## src/rtl/cpu_pkg.sv

```systemverilog
// cpu_pkg: shared operand-select encodings and constants for the ALU
// operand stage.
package cpu_pkg;

    // Operand A source select. Encoding 3 is reserved and decodes as zero.
    typedef enum logic [1:0] {
        SRC_A_REG  = 2'd0,
        SRC_A_PC   = 2'd1,
        SRC_A_ZERO = 2'd2
    } src_a_e;

    // Operand B source select.
    typedef enum logic [1:0] {
        SRC_B_REG  = 2'd0,
        SRC_B_IMM  = 2'd1,
        SRC_B_FOUR = 2'd2,
        SRC_B_ZERO = 2'd3
    } src_b_e;

    // Instruction-size constant used for return-address computation.
    // Zero-extended to the datapath width at the point of use.
    localparam int unsigned CONST_FOUR = 4;

endpackage : cpu_pkg

```

## src/rtl/imm_extend.sv

```systemverilog
// imm_extend: combinational sign/zero extension of a raw immediate to the
// datapath width. When IMM_W equals WIDTH the immediate passes unchanged.
module imm_extend #(
    parameter int IMM_W = 16,
    parameter int WIDTH = 32
) (
    input  logic [IMM_W-1:0] imm,
    input  logic             imm_signed,
    output logic [WIDTH-1:0] imm_ext
);

    generate
        if (IMM_W < 1 || IMM_W > WIDTH) begin : g_bad_width
            $error("imm_extend: IMM_W must be in 1..WIDTH");
        end

        if (IMM_W == WIDTH) begin : g_pass
            // Full-width immediate: nothing to extend.
            assign imm_ext = imm;
            logic unused_sign;
            assign unused_sign = imm_signed;
        end else begin : g_extend
            // Replicate the top immediate bit only for signed immediates.
            logic fill_bit;
            assign fill_bit = imm_signed & imm[IMM_W-1];
            assign imm_ext  = {{(WIDTH-IMM_W){fill_bit}}, imm};
        end
    endgenerate

endmodule : imm_extend

```

## src/rtl/alu_operand_stage.sv

```systemverilog
// alu_operand_stage: one registered pipeline slot that selects and holds the
// two ALU operands.
//
// Handshake: a word moves in on a rising CLK edge when IN_VALID && IN_READY,
// and moves out when OUT_VALID && OUT_READY. IN_READY is the combinational
// (!OUT_VALID || OUT_READY), so a full slot accepts a new word in the same
// cycle it is drained. Once OUT_VALID is high, OP_A/OP_B stay stable until
// the word is taken. FLUSH drops the held word (OUT_VALID clears) and wins
// over a simultaneous load; the operand registers keep their old contents.
//
// Optional feature: define ALU_OPERAND_FORWARD_EN to bypass FWD_DATA in place
// of REG_A/REG_B when the forwarded destination matches a nonzero source
// index. Without it the FWD_* ports are present but ignored.
module alu_operand_stage
    import cpu_pkg::*;
#(
    parameter int WIDTH = 32,
    parameter int IMM_W = 16,
    parameter int IDX_W = 5
) (
    input  logic             CLK,
    input  logic             RST,
    input  logic             IN_VALID,
    output logic             IN_READY,
    input  logic [WIDTH-1:0] REG_A,
    input  logic [WIDTH-1:0] REG_B,
    input  logic [IDX_W-1:0] RS_A,
    input  logic [IDX_W-1:0] RS_B,
    input  logic [IMM_W-1:0] IMM,
    input  logic             IMM_SIGNED,
    input  logic [WIDTH-1:0] PC,
    input  logic [1:0]       SEL_A,
    input  logic [1:0]       SEL_B,
    input  logic             FWD_VALID,
    input  logic [IDX_W-1:0] FWD_RD,
    input  logic [WIDTH-1:0] FWD_DATA,
    input  logic             FLUSH,
    output logic             OUT_VALID,
    input  logic             OUT_READY,
    output logic [WIDTH-1:0] OP_A,
    output logic [WIDTH-1:0] OP_B
);

    localparam logic [WIDTH-1:0] FOUR_EXT = WIDTH'(CONST_FOUR);

    logic [WIDTH-1:0] imm_ext;
    logic [WIDTH-1:0] reg_a_eff;
    logic [WIDTH-1:0] reg_b_eff;
    logic [WIDTH-1:0] next_a;
    logic [WIDTH-1:0] next_b;
    logic             load;

    imm_extend #(
        .IMM_W (IMM_W),
        .WIDTH (WIDTH)
    ) u_imm_extend (
        .imm        (IMM),
        .imm_signed (IMM_SIGNED),
        .imm_ext    (imm_ext)
    );

`ifdef ALU_OPERAND_FORWARD_EN
    logic fwd_hit_a;
    logic fwd_hit_b;

    // Register x0 is never a forwarding target; it always reads as REG_x.
    assign fwd_hit_a = FWD_VALID && (FWD_RD == RS_A) && (RS_A != '0);
    assign fwd_hit_b = FWD_VALID && (FWD_RD == RS_B) && (RS_B != '0);
    assign reg_a_eff = fwd_hit_a ? FWD_DATA : REG_A;
    assign reg_b_eff = fwd_hit_b ? FWD_DATA : REG_B;
`else
    // Forwarding disabled: register-file data is used as-is.
    assign reg_a_eff = REG_A;
    assign reg_b_eff = REG_B;
    logic unused_fwd;
    assign unused_fwd = ^{FWD_VALID, FWD_RD, FWD_DATA, RS_A, RS_B};
`endif

    // Operand A mux; reserved encoding falls through to zero.
    always_comb begin
        next_a = '0;
        case (SEL_A)
            SRC_A_REG:  next_a = reg_a_eff;
            SRC_A_PC:   next_a = PC;
            SRC_A_ZERO: next_a = '0;
            default:    next_a = '0;
        endcase
    end

    // Operand B mux; every encoding resolves to a defined value.
    always_comb begin
        next_b = '0;
        case (SEL_B)
            SRC_B_REG:  next_b = reg_b_eff;
            SRC_B_IMM:  next_b = imm_ext;
            SRC_B_FOUR: next_b = FOUR_EXT;
            SRC_B_ZERO: next_b = '0;
            default:    next_b = '0;
        endcase
    end

    assign IN_READY = !OUT_VALID || OUT_READY;
    assign load     = IN_VALID && IN_READY;

    // Pipeline slot: flush beats load, load beats drain, otherwise hold.
    always_ff @(posedge CLK or posedge RST) begin
        if (RST) begin
            OUT_VALID <= 1'b0;
            OP_A      <= '0;
            OP_B      <= '0;
        end else if (FLUSH) begin
            OUT_VALID <= 1'b0;
        end else if (load) begin
            OUT_VALID <= 1'b1;
            OP_A      <= next_a;
            OP_B      <= next_b;
        end else if (OUT_READY) begin
            OUT_VALID <= 1'b0;
        end
    end

endmodule : alu_operand_stage

```

## config.mk

```make
export PLATFORM = ihp-sg13g2
export DESIGN_NAME = alu_operand_stage
export DESIGN_NICKNAME = d
export VERILOG_FILES = /design/src/rtl/cpu_pkg.sv /design/src/rtl/imm_extend.sv /design/src/rtl/alu_operand_stage.sv
export SDC_FILE = /design/constraint.sdc
export NUM_CORES = 1
export LEC_CHECK = 0
export ABC_AREA = 0
export BUFFER_PORTS_ARGS = -buffer_cell sg13g2_buf_2
export CORE_AREA = 24 24 141 144
export CTS_BUF_LIST = sg13g2_buf_4
export CTS_CLUSTER_DIAMETER = 30
export CTS_CLUSTER_SIZE = 4
export DETAILED_ROUTE_END_ITERATION = 10
export DIE_AREA = 0 0 165 168
export GPL_TIMING_DRIVEN = 0
export PLACE_DENSITY = 0.81
export SLEW_MARGIN = 10
export SYNTH_ARGS = -nofsm -noshare
export SYNTH_HDL_FRONTEND = slang
export SYNTH_SLANG_ARGS = --single-unit
```

## constraint.sdc

```tcl
create_clock -name CLK -period 2.1 [get_ports CLK]
set_input_delay 0.42 -clock CLK [delete_from_list [all_inputs] [get_ports CLK]]
set_output_delay 0.42 -clock CLK [all_outputs]
set_load 0.005 [all_outputs]
```

* After elaboration in Yosys (flattened, before gate mapping)
Index checks and enable logic that the tools add are counted.
Operators by class: equality and inequality tests 4, multiplexer cells 5, bitwise operators 2, reduce and logical (&&, ||, !) cells 7
Operator list (number):
- $pmux W32 S4 | 1
- $pmux W32 S2 | 1
- $eq A2 B1 Y1 const B | 2
- $eq A2 B2 Y1 const B | 2
- $logic_not A2 Y1 | 2
- $mux W1 | 3
- $reduce_bool A3 Y1 | 1
- $reduce_and A2 Y1 | 1
- $and A1 B1 Y1 | 1
- $logic_and A1 B1 Y1 | 1
- $logic_not A1 Y1 | 1
- $logic_or A1 B1 Y1 | 1
- $not A1 Y1 | 1
Word-level totals: bits in registers 65, input port bits 170, output and inout bits 66, logic and storage cells 21

* Depth between registers and ports, before layout
Gate-level depths: netlist of the first run.
depth in word-level cells 5, depth in mapped cells 6, mapped depth without buffers 3

* Hierarchy
A second synthesis of the first run with hierarchy kept.
Second synthesis, totals: cells, all modules 389, area, all modules 6778.6 um^2
Modules (own cells, without submodules):
- alu_operand_stage | times used 1, cells each 356, area each 6537.3 um^2
- imm_extend | times used 1, cells each 33, area each 241.3 um^2

* Worst setup path before layout of the first run
Ideal clock, no wire load.
path type input to register, start point input port FLUSH, end point register OP_A[0], library setup time 122 ps, data arrival time 1010 ps, data required time 1978 ps, path slack 968 ps, cell stages on the path 6, cell sequence nand2b_1 > buf_4 > nor2_2 > buf_8 > buf_8 > mux2_1
On the way: word-level cells in the longest chain between the ends 2
Ends and longest elaborated chain:
- start: declaration | line alu_operand_stage.sv:37 | input logic FLUSH,
- $not A1 Y1 (no source line)
- $reduce_and A2 Y1 (no source line)
- end signal: assignment | line alu_operand_stage.sv:115 | OP_A <= next_a;
- end: declaration | line alu_operand_stage.sv:40 | output logic [WIDTH-1:0] OP_A,
Every way passes these cells. A chain may end at the register's enable or synchronous reset.

* Worst setup path after layout of the first run
start point input port FLUSH, end point register OP_A[8]
Same word-level chain as after synthesis.

==> impl_metrics.yaml, run 1 <==
floorplanning:
  fp.dieW_um: 165
  die_h_um: 168
  coreArea_um2: 13700
  taps: 0
  start_util_pct: 45.2
  ios: 236
  rows: 31
  dieArea_um2: 27700
cells_and_area:
  drive_gt1_share_pct: 35.9
  finalNetCount: 758
  stdcell_area_um2: 8450
  final.fill_count: 732
  seqCellArea_um2: 3180
  syn_to_final_growth_pct: 36.6
  multi_input_comb_area_um2: 2640
  diodes: 0
  instances_no_fill: 601
  mostFrequentLayoutCell: "buf_2"
  most-common-layout-cells: "buf_2 (186), dfrbpq_1 (65), buf_1 (57), nand2b_1 (49), a21oi_1 (49)"
place:
  detailed_place_hpwl_mm: 15.2
  place_area_um2: 8120
  numPortBuffers: 183
  placed_cells: 569
  place.gp.congestion: 0.585
synth:
  synthCells: 348
  ys_seq_area_share_pct: 51.5
  synthDominantCellAreaShare_pct: 51.5
  ys_warn_count: 1
  synth-seq-cells: 65
  yosysTopAreaCell: "dfrbpq_1"
  netlist-cell-type-count: 18
  synth.cell_area_um2: 6180
  ys_top_cells_by_area: "dfrbpq_1 (52%), mux2_1 (14%), a21oi_1 (7.2%)"
  avgSynthCellArea_um2: 17.8
  synth_fp_nets: 518
sta:
  setup_violations: 0
  fin_tns_setup_ns: 0
  hold_viol: 0
  post-route-period-util_pct: 83.0
  skew_ns: 0.00490
  tightestPinTransition_ns: 0.283
  max-slew-margin-rel_pct: 88.7
  slew_viol_final: 0
  drv_fanout: 1
  fin_crit_ns: 1.74
  rsz0062_at_grt: "false"
  max_freq_ghz: 0.574
global_route:
  grt_usage_pct: 8.58
  grt.overflow.total: 0
  grt_start_max_net_pins: 17
  grt_pass1_wl_mm: 26.0
  grt_pass1_vias: 3474
  antenna_found_initial: 0
drt:
  drt_wl_total_mm: 18.2
  vias_per_cell: 5.56
  metal4_length_um: 389
  wl_per_cell_um: 30.2
  ant_nets: 0
  drt-metal2-wl_mm: 9.44
  drc: 0
  dr_total_vias: 3340
  drt_first_pass_iters: 4
  wl_metal3_mm: 8.32
  drt-initial-drc-count: 137
pwr:
  p_per_area_nw_per_um2: 362
  irDropWorstVdd_uv: 4410
  p_sw_share_pct: 19.1
  intPower_w: 0.00248
  comb_power_share_pct: 16.2
  leakage_nw: 380
  p_switching_w: 0.000585
  pwr-share-seq_pct: 63.1
  p_clk_share_pct: 20.7
clocking:
  clock-root-buffer: "buf_4"
  clk_pin_slew_worst_paths_ns: 0.04
  hold_buffers: 0
  clock-sinks: 65
  cts_buffers: 17
  clk_latency_ns: 0.28
  cts_setup_buffers: 0
  htree_num_levels: 4
  clk_path_buf_depth: 2
  cts_tree: "done"
  cts-resized-gates: 0
worst_hold_path:
  holdCritStartpoint: "FLUSH"
  worstHoldPathType: "input pin to flip-flop"
setup_path:
  critPathArrivalTime_ns: 1.90
  rr_startpoint: "OUT_VALID"
  worst-setup-path-type: "input pin to flip-flop"
  crit_start: "FLUSH"
  cp-start-kind: "input pin"
  worstPathRequired_ns: 2.26
  critPathMaxFanout: 8
  setup.worst_path.end_class: "flip-flop"
status:
  status: "finished, violations left"
  violations: "max-fanout violations"
flow_run:
  maxCapViolations: 0
-- registers in the layout, summed over array words and instances, names as in the netlist --
name,flops
OP_B,32
OP_A,32
OUT_VALID,1
-- cells by family (layout without fill, tap and decap cells) --
family	Yosys count	count (layout)	synth area share, %
AND/OR/NAND/NOR	103	103	13.9
AO/OA/AOI/OAI	97	97	14.7
flip-flops	65	65	51.5
multiplexers	48	48	14.1
buffers and inverters	35	288	5.87
-- power groups by stage --
stage | logic (W) | registers [W] | clock network (W)
after floorplan | 0.000216 | 0.00195 | 0
after global placement | 0.000469 | 0.00195 | 0
after detailed placement | 0.000498 | 0.00195 | 0
after CTS | 0.000501 | 0.00193 | 0.000649
after global routing | 0.000541 | 0.00194 | 0.000704
final | 0.000495 | 0.00193 | 0.000634
-- per-layer routing --
layer	track usage, %	vias up	share of wire (%)
Metal1	-	1746	-
Metal2	20.7	1516	52
Metal4	0	2	2.1
Metal5	0	-	0.011
Metal3	14.2	76	46
-- synthesized netlist by cell type --
cell,number
a21oi_1,49
a22oi_1,16
and2_1,1
buf_1,19
buf_2,3
buf_4,6
buf_8,4
dfrbpq_1,65
inv_1,3
mux2_1,48
nand2_1,47
nand2b_1,49
nor2_2,2
nor2b_1,1
nor2b_2,1
nor3_1,1
o21ai_1,32
or2_1,1
-- per-stage QoR --
stage | worst slack, ns | hold WS [ns] | total power (W) | util (%)
2_1_floorplan | 0.335 | 0.278 | 0.00217 | -
4_1_cts | 0.341 | 0.248 | 0.00308 | 61.8
3_5_place_dp | 0.0621 | 0.286 | 0.00245 | 59.4
3_3_place_gp | -0.162 | 0.280 | 0.00242 | 57.4
5_1_grt | 0.230 | 0.232 | 0.00319 | 61.8
6_report | 0.357 | 0.259 | 0.00306 | 61.8
-- final timing paths --
path	slack [ns]	end	cells after the start
worst max-delay path	0.36	OP_A[8]	10
worst min-delay path	0.26	OUT_VALID	2
worst max register to register	0.37	OP_A[8]	9
worst min register to register	0.30	OP_B[26]	2
max in group asynchronous	1.00	OP_B[12]	5
min in group asynchronous	0.52	OP_A[23]	3
-- layout make-up --
type	instances	area share, %
timing repair buffer	221	22.9
buffer	32	4.10
sequential	65	37.7
multi-input combinational	248	31.2
clock buffer	17	2.92
inverter	3	0.193
clock inverter	15	0.966
-- critical path, stage by stage --
cell      delay (ns)
buf_2           0.06
nand2b_1        0.08
buf_4           0.08
buf_1           0.16
nor2_2          0.15
buf_8           0.11
buf_1           0.24
buf_8           0.15
buf_1           0.22
mux2_1          0.22
Note: power is estimated with default switching activity, not from simulation.
==> inputs of run 2 (changes only) <==
- clock period: 2.1 -> 1.7 ns (I/O delays scaled with it)
==> run 2 against run 1 <==
Net effect: the flow still finishes with violations (max-fanout violations); via count rose by 0.51%; hold slack lost 0.080 ns; register-to-register slack got worse by 0.18 ns; setup slack worse by 0.17 ns; core utilization about the same; non-clock buffer count is the same; global-route usage about the same; critical path type is now flip-flop to flip-flop; largest cell class unchanged; largest power group unchanged.
==> impl_metrics.yaml, run 2 (synthesis gave the netlist of run 1 again) <==
setup_path:
  path_cells: "nor2b_1 > buf_4 > buf_1 > nor2_2 > buf_8 > buf_2 > buf_8 > buf_2 > mux2_1"
  worst-setup-path-type: "flip-flop to flip-flop"
  crit_buf_inv: 6
  critPathArrivalTime_ns: 1.67
  crit_family: "buffers and inverters"
  worstPathRequired_ns: 1.86
  reg2reg_depth: 9
  reg2reg_to: "OP_A[8]"
  rr_startpoint: "OUT_VALID"
  cpMaxStageDelayCell: "mux2_1"
  reg2reg_slack_ns: 0.19
  critPathMaxFanout: 8
  setup.worst_path.end_class: "flip-flop"
  cp-start-kind: "flip-flop"
  max_stage_delay_ns: 0.20
global_route:
  antenna_found_initial: 0
  grt.overflow.total: 0
  grt_usage_pct: 8.58
  grt_pass1_wl_mm: 26.0
  grt_pass1_vias: 3477
  grt_start_max_net_pins: 17
drt:
  drt-metal2-wl_mm: 9.48
  drt_first_pass_iters: 4
  drt_wl_total_mm: 18.2
  wl_metal3_mm: 8.34
  wl_per_cell_um: 30.3
  top_layer: "Metal5"
  ant_nets: 0
  metal4_length_um: 386
  vias_per_cell: 5.59
  drc: 0
  dr_total_vias: 3357
  drt-initial-drc-count: 151
clocking:
  clk_latency_ns: 0.28
  cts_buffers: 17
  cts-resized-gates: 1
  clock-root-buffer: "buf_4"
  clk_path_buf_depth: 2
  clock-sinks: 65
  cts_setup_buffers: 0
  hold_buffers: 0
  htree_num_levels: 4
  clk_pin_slew_worst_paths_ns: 0.04
  cts_tree: "done"
sta:
  hold_viol: 0
  drv_fanout: 1
  post-route-period-util_pct: 89.1
  tightestPinTransition_ns: 0.269
  slew_viol_final: 0
  max_freq_ghz: 0.661
  max-slew-margin-rel_pct: 89.3
  worst_slack_ns: 0.186
  skew_ns: 0.00467
  rsz0062_at_grt: "false"
  fin_crit_ns: 1.51
  setup_violations: 0
place:
  numPortBuffers: 183
  place_ws_ns: -0.258
  place_area_um2: 8120
  detailed_place_hpwl_mm: 15.2
  place.gp.congestion: 0.585
status:
  violations: "max-fanout violations"
  status: "finished, violations left"
floorplanning:
  die_h_um: 168
  rows: 31
  coreArea_um2: 13700
  start_util_pct: 45.2
  dieArea_um2: 27700
  fp.dieW_um: 165
  ios: 236
  taps: 0
cells_and_area:
  drive_gt1_share_pct: 36.4
  finalNetCount: 758
  diodes: 0
  multi_input_comb_area_um2: 2640
  final.fill_count: 733
  stdcell_area_um2: 8450
  seqCellArea_um2: 3180
  most-common-layout-cells: "buf_2 (189), dfrbpq_1 (65), buf_1 (54), nand2b_1 (49), a21oi_1 (49)"
  syn_to_final_growth_pct: 36.7
  mostFrequentLayoutCell: "buf_2"
  reg_top3: "OP_A x32, OP_B x32, OUT_VALID x1"
  final_core_util_pct: 61.8
pwr:
  leakage_nw: 380
  irDropWorstVdd_uv: 5460
  fin_total_pwr_w: 0.00378
  p_per_area_nw_per_um2: 447
worst_hold_path:
  holdCritStartpoint: "FLUSH"
  worstHoldPathType: "input pin to flip-flop"
  whs_endpoint: "OUT_VALID"
  holdPathStages: 2
flow_run:
  maxCapViolations: 0
run 2: cell count changes in the layout (fill, tap and decap cells not counted):
cell | before | now
buf_1 | 57 | 54
buf_2 | 186 | 189
run 2: cell type report:
class / instances / share of cell area (%)
buffer: 32 / 4.10
clock inverter: 15 / 0.966
multi-input combinational: 248 / 31.2
sequential: 65 / 37.7
clock buffer: 17 / 2.92
timing repair buffer: 221 / 23.0
inverter: 3 / 0.193
run 2: worst max-delay path by stage:
stage	start	end	slack, ns	cells past startpoint
2_1_floorplan	RST	OP_A[0]	0.01	1
3_3_place_gp	RST	OP_A[3]	-0.48	2
3_5_place_dp	FLUSH	OP_A[14]	-0.26	10
4_1_cts	OUT_VALID	OP_A[14]	0.07	9
5_1_grt	OUT_VALID	OP_A[14]	0.06	9
6_report	OUT_VALID	OP_A[8]	0.19	9
run 2: power by group:
group,total (W),switching (W),internal [W]
Clock,0.000783,0.000393,0.000390
Combinational,0.000613,0.000267,0.000346
Sequential,0.00239,0.0000639,0.00232
run 2: per-stage QoR:
stage,TNS (ns),std cells,hold slack (ns)
final,0,601,0.179
after global placement,-30.63,531,0.280
after detailed placement,-3.97,569,0.286
after global routing,0,601,0.152
after CTS,0,601,0.168
after floorplan,0,348,0.278
run 2: per-layer routing:
layer / track usage (%) / up-vias
Metal5: 0 / -
Metal4: 0 / 2
Metal3: 14.2 / 86
Metal2: 20.7 / 1526
Metal1: - / 1743
run 2: worst register-to-register path, stage by stage (launching register included):
cell,delay [ns]
dfrbpq_1,0.19
nor2b_1,0.08
buf_4,0.08
buf_1,0.16
nor2_2,0.15
buf_8,0.11
buf_2,0.16
buf_8,0.12
buf_2,0.15
mux2_1,0.20
==> inputs of run 3 (changes only) <==
- CORE_AREA: 24 24 141 144 -> 24 24 143 146
- CTS_BUF_LIST: sg13g2_buf_4 -> not set
- DIE_AREA: 0 0 165 168 -> 0 0 167 170
- PLACE_DENSITY: 0.81 -> 0.79
==> run 3 against run 2 <==
Net effect: the run still ends with max-fanout violations unresolved; non-clock buffer count unchanged; flip-flop and latch count unchanged; critical path depth fell by 1; core utilization is essentially flat; final cell count is the same; combinational power about the same; clock skew decreased by 0.0020 ns; clock power is 51% higher; largest power group unchanged.
==> impl_metrics.yaml, run 3 (synthesis gave the netlist of run 1 again) <==
cells_and_area:
  stdcell_area_um2: 8590
  syn_to_final_growth_pct: 39.0
  drive_gt1_share_pct: 35.9
  most-common-layout-cells: "buf_2 (186), dfrbpq_1 (65), buf_1 (57), nand2b_1 (49), a21oi_1 (49)"
  reg_top3: "OP_A x32, OP_B x32, OUT_VALID x1"
  final.fill_count: 740
  mostFrequentLayoutCell: "buf_2"
  diodes: 0
  finalNetCount: 758
sta:
  drv_fanout: 1
  slew_viol_final: 0
  setup_violations: 0
  post-route-period-util_pct: 80.9
  tightestPinTransition_ns: 0.250
  skew_ns: 0.00269
  fin_crit_ns: 1.37
  max-slew-margin-rel_pct: 90.0
  rsz0062_at_grt: "false"
  hold_viol: 0
  max_freq_ghz: 0.728
floorplanning:
  start_util_pct: 44.5
  fp.dieW_um: 167
  die_h_um: 170
  rows: 31
  coreArea_um2: 13900
  taps: 0
  ios: 236
  dieArea_um2: 28400
flow_run:
  maxCapViolations: 0
pwr:
  p_per_area_nw_per_um2: 487
  comb_power_share_pct: 14.6
  p_switching_w: 0.000774
  p_clk_share_pct: 28.2
  leakage_nw: 393
  p_sw_share_pct: 18.5
  intPower_w: 0.00341
  fin_total_pwr_w: 0.00418
  irDropWorstVdd_uv: 12700
  pwr-share-seq_pct: 57.2
drt:
  wl_per_cell_um: 29.3
  ant_nets: 0
  drt-initial-drc-count: 158
  dr_total_vias: 3295
  drt_wl_total_mm: 17.6
  drt_first_pass_iters: 4
  vias_per_cell: 5.48
  drc: 0
place:
  detailed_place_hpwl_mm: 14.9
  place.gp.congestion: 0.614
  numPortBuffers: 183
  place_area_um2: 8110
setup_path:
  max_stage_delay_ns: 0.22
  critPathMaxFanout: 8
  critPathArrivalTime_ns: 1.58
  path_cells: "nor2b_1 > buf_4 > buf_1 > nor2_2 > buf_8 > buf_8 > buf_1 > mux2_1"
  setup.worst_path.end_class: "flip-flop"
  cp-start-kind: "flip-flop"
  cpMaxStageDelayCell: "buf_1"
  worst-setup-path-type: "flip-flop to flip-flop"
  worstPathRequired_ns: 1.91
clocking:
  clock-sinks: 65
  clock-root-buffer: "buf_4"
  cts_tree: "done"
  cts_buffers: 17
  clk_path_buf_depth: 2
  cts-resized-gates: 0
  htree_num_levels: 4
  clk_latency_ns: 0.32
  hold_buffers: 0
  clk_pin_slew_worst_paths_ns: 0.03
  cts_setup_buffers: 0
global_route:
  grt.overflow.total: 0
  grt_start_max_net_pins: 17
  grt_pass1_wl_mm: 25.8
  antenna_found_initial: 0
  grt_usage_pct: 8.32
  grt_pass1_vias: 3558
status:
  violations: "max-fanout violations"
  status: "finished, violations left"
worst_hold_path:
  worstHoldPathType: "input pin to flip-flop"
-- run 3: cell types whose count changed in the layout (fill, tap and decap cells not counted) --
cell,change
buf_8,+16
buf_2,-3
buf_4,-16
buf_1,+3
-- run 3: through the flow --
stage,hold WS (ns),cells,utilization (%),setup TNS (ns),setup WS [ns]
global placement,0.282,531,56.5,-28.37,-0.448
finish,0.135,601,61.9,0,0.326
global route,0.0998,601,61.9,0,0.223
floorplan,0.278,348,-,0,0.0145
CTS,0.115,600,61.8,0,0.301
detailed placement,0.284,568,58.4,0,0.0893
-- run 3: critical path, delay by kind of cell (launching register included) --
| family | cells | cell delay (ns) |
|---|---|---|
| buffers and inverters | 5 | 0.64 |
| AND/OR/NAND/NOR | 2 | 0.22 |
| multiplexers | 1 | 0.22 |
| flip-flops | 1 | 0.18 |
-- run 3: path summary, 6_finish.rpt --
path,start,end,slack (ns),depth (start not counted)
worst max-delay path,OUT_VALID,OP_A[4],0.33,8
worst min-delay path,FLUSH,OUT_VALID,0.14,2
worst max register to register,OUT_VALID,OP_A[4],0.33,8
worst min register to register,OP_B[17],OP_B[17],0.29,2
max in group asynchronous,RST,OP_A[13],0.76,5
min in group asynchronous,RST,OP_A[16],0.37,3
-- run 3: cell type report --
type                       instances  area [um^2]  area share [%]
buffer                            32          347            4.03
clock buffer                      17          392            4.56
clock inverter                    15         81.6           0.950
inverter                           3         16.3           0.190
multi-input combinational        248         2640            30.7
sequential                        65         3180            37.1
timing repair buffer             221         1940            22.5
-- run 3: power groups by stage --
stage / registers, W / clock network (W) / logic [W]
after floorplan: 0.00241 / 0 / 0.000267
after global placement: 0.00241 / 0 / 0.000582
after detailed placement: 0.00241 / 0 / 0.000616
after CTS: 0.00239 / 0.00120 / 0.000617
after global routing: 0.00241 / 0.00128 / 0.000668
final: 0.00239 / 0.00118 / 0.000610
-- run 3: layer usage --
metal	GRT usage (%)	wire, um	up-vias	part of all wire (%)
Metal1	-	-	1746	-
Metal2	19.7	8650	1493	49
Metal3	14.2	8550	56	48
Metal4	0	425	0	2.4
Metal5	0	0	-	0
